## src/rtl/imem_loader.sv

```systemverilog
// imem_loader: writable 2^AW x IW instruction memory for the 9-bit CPU.
// Program words arrive over a valid/ready stream and are written from address 0
// upward. The remaining locations are then back-filled with FILL_WORD. The CPU is
// held in halt until the whole memory image is consistent.
//
// Ports:
//   clk, reset        rising-edge clock, asynchronous active-high reset
//   ld_start          request a new load (honored in IDLE or RUN only)
//   ld_valid/ld_data  program word stream; ld_last marks the final word
//   ld_ready          word accepted on this cycle's edge when ld_valid is high
//   PC / inst         combinational fetch port
//   cpu_halt          CPU must not advance while high
//   ld_done           one-cycle pulse when load and back-fill are complete
//   ld_count          words accepted in the current or most recent load
//   ld_err            sticky: final address filled without ld_last
//
// state | meaning
// IDLE  | after reset; CPU halted, memory readable, waiting for ld_start
// LOAD  | accepting program words, ld_ready high
// FILL  | writing FILL_WORD to every address after the last program word
// DONE  | single cycle announcing completion (ld_done)
// RUN   | CPU released; ld_start begins a reload
module imem_loader #(
  parameter int AW = 8,
  parameter int IW = 9,
  parameter logic [IW-1:0] FILL_WORD = 9'b111_111_111
) (
  input  logic          clk,
  input  logic          reset,
  input  logic          ld_start,
  input  logic          ld_valid,
  input  logic [IW-1:0] ld_data,
  input  logic          ld_last,
  output logic          ld_ready,
  input  logic [AW-1:0] PC,
  output logic [IW-1:0] inst,
  output logic          cpu_halt,
  output logic          ld_done,
  output logic [AW:0]   ld_count,
  output logic          ld_err
);

  typedef enum logic [2:0] {
    IDLE = 3'd0,
    LOAD = 3'd1,
    FILL = 3'd2,
    DONE = 3'd3,
    RUN  = 3'd4
  } state_t;

  localparam logic [AW-1:0] LAST_ADDR = {AW{1'b1}};

  state_t        state;
  logic [AW-1:0] addr;
  logic [IW-1:0] mem [0:(2**AW)-1];
  logic          accept;

  // ld_ready is a register, so there is no path from ld_valid back to ld_ready.
  assign accept = (state == LOAD) && ld_valid && ld_ready;

  always_ff @(posedge clk or posedge reset) begin
    if (reset) begin
      state    <= IDLE;
      addr     <= '0;
      ld_count <= '0;
      ld_err   <= 1'b0;
      ld_ready <= 1'b0;
      cpu_halt <= 1'b1;
      ld_done  <= 1'b0;
    end else begin
      ld_done <= 1'b0;
      unique case (state)
        IDLE, RUN: begin
          if (ld_start) begin
            state    <= LOAD;
            addr     <= '0;
            ld_count <= '0;
            ld_err   <= 1'b0;
            ld_ready <= 1'b1;
            cpu_halt <= 1'b1;
          end
        end
        LOAD: begin
          if (accept) begin
            ld_count <= ld_count + 1'b1;
            if (addr == LAST_ADDR && !ld_last) ld_err <= 1'b1;
            if (ld_last || addr == LAST_ADDR) begin
              ld_ready <= 1'b0;
              if (addr == LAST_ADDR) begin
                // Memory is full: no back-fill, and the address never wraps.
                state   <= DONE;
                ld_done <= 1'b1;
              end else begin
                state <= FILL;
                addr  <= addr + 1'b1;
              end
            end else begin
              addr <= addr + 1'b1;
            end
          end
        end
        FILL: begin
          if (addr == LAST_ADDR) begin
            state   <= DONE;
            ld_done <= 1'b1;
          end else begin
            addr <= addr + 1'b1;
          end
        end
        DONE: begin
          state    <= RUN;
          cpu_halt <= 1'b0;
        end
        default: state <= IDLE;
      endcase
    end
  end

  // RAM has no reset so contents survive a reset; writes are gated by state,
  // which reset forces to IDLE.
  always_ff @(posedge clk) begin
    if (accept) begin
      mem[addr] <= ld_data;
    end else if (state == FILL) begin
      mem[addr] <= FILL_WORD;
    end
  end

  // While the image is being rewritten the CPU sees only the default word.
  always_comb begin
    inst = FILL_WORD;
    if (state == IDLE || state == RUN) inst = mem[PC];
  end

endmodule
```

## config.mk

```make
export PLATFORM = asap7
export DESIGN_NAME = imem_loader
export DESIGN_NICKNAME = d
export VERILOG_FILES = /design/src/rtl/imem_loader.sv
export SDC_FILE = /design/constraint.sdc
export NUM_CORES = 2
export LEC_CHECK = 0
export BUFFER_PORTS_ARGS = -buffer_cell BUFx2_ASAP7_75t_R
export CAP_MARGIN = 10
export CORE_MARGIN = 1
export CORE_UTILIZATION = 35
export CORNER = TC
export CTS_BUF_LIST = BUFx2_ASAP7_75t_R
export DETAILED_ROUTE_END_ITERATION = 10
export HOLD_SLACK_MARGIN = 6.0
export PLACE_DENSITY = 0.6
export SETUP_SLACK_MARGIN = 10.0
export SYNTH_ARGS = -nofsm -noshare
export SYNTH_HDL_FRONTEND = slang
export SYNTH_SLANG_ARGS = --single-unit
```

## constraint.sdc

```tcl
# times in ps, capacitances in fF
create_clock -name clk -period 500 [get_ports clk]
set_input_delay 75 -clock clk [delete_from_list [all_inputs] [get_ports clk]]
set_output_delay 75 -clock clk [all_outputs]
set_load 0.5 [all_outputs]
```

### Yosys cells after proc, flatten, opt, wreduce, memory -nomap -nowiden

Memories as Yosys holds them, arrays and structs flattened.
Index checks and enable logic that the tools add are counted.

| cells by class | value |
|---|---|
| add/sub/neg operators | 2 |
| bitwise gates (word level) | 1 |
| mux-type cells | 34 |
| reductions and logical operators | 17 |
| eq/ne operators | 10 |

Operators with widths:

| operator | number |
|---|---|
| 9-bit two-way mux | 4 |
| 8-bit two-way mux | 4 |
| 8-bit one-hot mux with 3 select lines | 1 |
| 9-bit one-hot mux with 2 select lines | 1 |
| 1-bit two-way mux | 15 |
| 3-bit two-way mux | 4 |
| 3-bit one-hot mux with 4 select lines | 1 |
| 4-bit AND reduction | 3 |
| 9-bit by 1-bit adder with 9-bit output, second input constant | 1 |
| 8-bit by 1-bit adder with 8-bit output, second input constant | 1 |
| 8-bit == test, second input constant | 1 |
| 1-bit one-hot mux with 2 select lines | 4 |
| 3-bit by 2-bit == test with 1-bit output, second input constant | 2 |
| 2-bit inequality test, second input constant | 3 |
| 3-bit AND reduction | 2 |
| 2-bit by 1-bit inequality test with 1-bit output, second input constant | 2 |
| 2-bit nonzero test | 2 |
| 3-bit by 1-bit == test with 1-bit output, second input constant | 1 |
| 3-bit == test, second input constant | 1 |
| 1-bit logical AND | 3 |
| 3-bit logical NOT | 1 |
| 3-bit nonzero test | 1 |
| 1-bit logical OR | 2 |
| 2-bit AND reduction | 1 |
| 3 further kinds | 3 |

| storage, ports and cells | value |
|---|---|
| register bits | 24 |
| memories kept | 1 |
| RAM bits | 2,304 |

Memory list:

| name | words | width | read ports | clocked after memory_dff | wr ports | line | source |
|---|---|---|---|---|---|---|---|
| mem | 256 | 9 | 1 | 0 | 1 | 55 | `logic [IW-1:0] mem [0:(2**AW)-1];` |

### Depth between registers and ports, before layout

| depth | value |
|---|---|
| depth in word-level cells | 6 |
| mapped depth | 13 |
| gate-level depth less buffers | 8 |

### Least setup slack after synthesis

Ideal clock, no wire load.

| timing | value |
|---|---|
| path kind | input-to-output |
| start | in PC[1] |
| end | out inst[8] |
| cell stages on the path | 11 |
| arrival | 372.2 ps |
| path slack | 52.8 ps |
| buffers on the path | 4 |
| cell sequence | BUFx3 > INVx2 > BUFx3 > BUFx2 > BUFx2 > OA211x2 > OR3x1 > AO21x1 > AO32x1 > OA211x2 > OA33x2 |

| on the way | value |
|---|---|
| word-level cells in the longest chain between the ends | 2 |

RTL lines:

| element | line | source |
|---|---|---|
| from (decl) | 35 | `input logic [AW-1:0] PC,` |
| memory 256 x 9 bit | - |  |
| 9-bit two-way mux | 132 | `if (state == IDLE \|\| state == RUN) inst = mem[PC];` |
| to (decl) | 36 | `output logic [IW-1:0] inst,` |

No other way between the ends.

### Worst setup path in the final report

| timing | value |
|---|---|
| start | in PC[0] |
| end | out inst[0] |

Same word-level chain as after synthesis.

==> results.json <==
{
  "synth.most_common_cell": "OA21x2",
  "utilization": 0.370,
  "ys_ff_latch": 2328,
  "pre_cts_ws_ps": -98.9,
  "synth_area_um2": 1620,
  "antenna_left": 0,
  "gp_congestion": 0.596,
  "timing.final.ws_setup_ps": -132,
  "fin_hold_ws_ps": 46.1,
  "fin_crit_sh": 1.26,
  "grt_pass1_wl_um": 64500,
  "drive_gt1_frac": 0.402,
  "vias": 120000,
  "setup_viol": 9,
  "ys_top_cells_by_count": "2425 x OA21x2, 2374 x NAND2x1, 2304 x DFFHQNx1, 1441 x AO21x1, 1059 x BUFx2",
  "port-buffer-count": 43,
  "ir_drop_uv": 2840,
  "remaining_drc_errors": 0,
  "die_area_um2": 4890,
  "ys_types": 40,
  "fin_area_um2": 1700,
  "clkTransAtPathRegs_ps": 26,
  "fmax_ghz": 1.58,
  "yosys-top-cells-area": "DFFHQNx1 42%, OA21x2 15%, NAND2x1 13%",
  "num_rows": 251,
  "startpoint_type": "input pin",
  "finalMaxSlewViolations": 0,
  "cts.sinks": 2328,
  "period_needed_ps": 632,
  "cp-end-kind": "output port",
  "clockBufferDepth": 4,
  "yosys_warnings": 1,
  "grt_overflow_total": 0,
  "hold_viol_final": 0,
  "core_area_um2": 4600,
  "wl_per_cell_um": 3.28,
  "setup_tns_ps": -1027,
  "cp.required_ps": 425,
  "violations": "negative setup slack",
  "syn_area_per_cell_um2": 0.127,
  "insertedDiodeCount": 0,
  "cts_root_buf": "BUFx2",
  "maxSlewHeadroom": 0.245,
  "area_growth_pct": 5.33,
  "syn_inst": 12700,
  "grt_max_degree": 79,
  "cts_inserted_buffers": 417,
  "vias_per_cell": 8.57,
  "status": "complete, but fails checks",
  "r2r_start": "state[0]$_DFFE_PP0P_",
  "worst_pin_slew_ps": 241,
  "p_leak_uw": 1.74,
  "hpwl_um": 30200,
  "fill_cells": 21900,
  "synth_top_area_cell": "DFFHQNx1",
  "worstHoldStart": "ld_data[4]",
  "cts_tree": "done",
  "cap_violations": 0,
  "yosysTopAreaCellShare": 0.416,
  "worst-path-max-fanout": 42,
  "fin_skew_ps": 27.3,
  "holdCritPathClass": "input pin to flip-flop",
  "start_util": 0.351,
  "place_area_um2": 1640,
  "grt_pass1_vias": 99400,
  "grt_usage": 0.107,
  "layout.nets": 12900,
  "firstDrtPassIters": 4,
  "crit_start": "PC[0]",
  "h-tree-depth": 5,
  "ys_seq_area_frac": 0.422,
  "clock_latency_ps": 193,
  "cellPowerDensity_nw_per_um2": 6540,
  "ios": 44,
  "drt_wl_total_um": 45800,
  "postSynth.asyncResetShare": 0.0103,
  "die_h_um": 69.9,
  "drt_iter0_markers": 2920,
  "cp.arrival_ps": 557,
  "critPathKind": "input pin to output port",
  "synth_flop_cell": "DFFHQNx1",
  "die_w_um": 69.9,
  "grt_setup_unrepaired": "true"
}
-- where the power goes --
group / switching [uW] / internal, uW / leakage (uW)
Clock: 2140 / 1320 / 0.0495
Sequential: 63.7 / 5650 / 0.499
Combinational: 1190 / 752 / 1.19
-- cell type report --
class	instances	area, um^2	area share
multi-input combinational	8144	797	0.468
timing repair buffer	934	101	0.0591
tap	755	22.0	0.0129
clock buffer	648	47.2	0.0278
sequential	2328	681	0.400
clock inverter	76	5.89	0.00346
inverter	1059	46.6	0.0274
tie	24	1.05	0.000617
-- timing repair --
| item | 4_1_cts | 5_1_grt |
|---|---|---|
| resized for setup | 15 | 20 |
| gates cloned | 0 | 0 |
| endpoints found under the hold margin | 1227 | 0 |
| hold buffers | 79 | 0 |
| pin swaps | 35 | 14 |
| endpoints found under the setup margin | 9 | 83 |
| setup buffers | 25 | 3 |
-- final timing paths --
kind / endpoint / slack, ps / cells after the start
setup / recovery: inst[0] / -132 / 11
hold / removal: mem[38][4]$_DFFE_PP_ / 46 / 7
min in group asynchronous: ld_count[8]$_DFFE_PP0P_ / 59 / 11
max in group asynchronous: cpu_halt$_DFFE_PP1P_ / 363 / 11
hold reg to reg: mem[49][7]$_DFFE_PP_ / 52 / 1
setup reg to reg: mem[155][5]$_DFFE_PP_ / 21 / 9
-- cell usage in the layout (no fill, tap or decap), drive strengths merged --
cell type  instances
AND2              93
AND4              15
XNOR2              4
AO21            1441
NAND3              2
AOI211            62
AO221             52
OR2               87
OA21            2425
BUF             1582
OR3               55
OA211            921
AO222              1
AO31               2
DFFASRHQN         24
AO22               4
AO33               6
OAI21              9
AO211              2
NOR2             240
OR5                3
DFFHQN          2304
AO32              34
AOI21             57
OA22               6
OA33              67
INV             1132
OA221             10
AND5               3
TIEHI             24
NAND2           2374
OR4              116
AOI22              1
AND3              52
CKINVDC            3
-- critical path: stages --
cell and delay, ps:
BUFx8 27, BUFx6f 47, BUFx24 30, OA211x2 61, OA21x2 25, OR4x1 40
AND3x1 26, OR3x1 46, AND3x1 34, OA22x2 37, BUFx3 22
-- per-stage QoR --
stage,power (uW),std cells
floorplan,7320,12800
CTS,11100,14000
global route,11400,14000
finish,11100,14000
global placement,7850,13100
detailed placement,7850,13100
-- sequential cells by signal (all words and copies together) (netlist names) --
register  flops
mem        2304
ld_count      9
addr          8
state         3
cpu_halt      1
ld_done       1
ld_err        1
ld_ready      1
-- kinds of logic after synthesis --
family | count (synthesis) | share of synthesized area
AOI/OAI and AO/OA | 5100 | 0.326
xor gates and xnor gates | 4 | 0.000397
buffers and inverters | 2276 | 0.0857
DFF | 2328 | 0.422
other | 1 | 0.0000271
and+or+nand+nor | 3040 | 0.166
-- metal layers --
layer / share of wire / up-vias / GRT usage / routed length (um)
M4: 0.12 / 756 / 0.0315 / 5380
M2: 0.40 / 68100 / 0.268 / 18400
M5: 0.020 / 4 / 0.0152 / 910
M3: 0.46 / 7364 / 0.209 / 21100
M7: 0 / - / 0 / 0
M1: - / 43500 / - / -
M6: 0.000087 / 0 / 0 / 4
No activity file was read; power rests on OpenSTA's default activity.
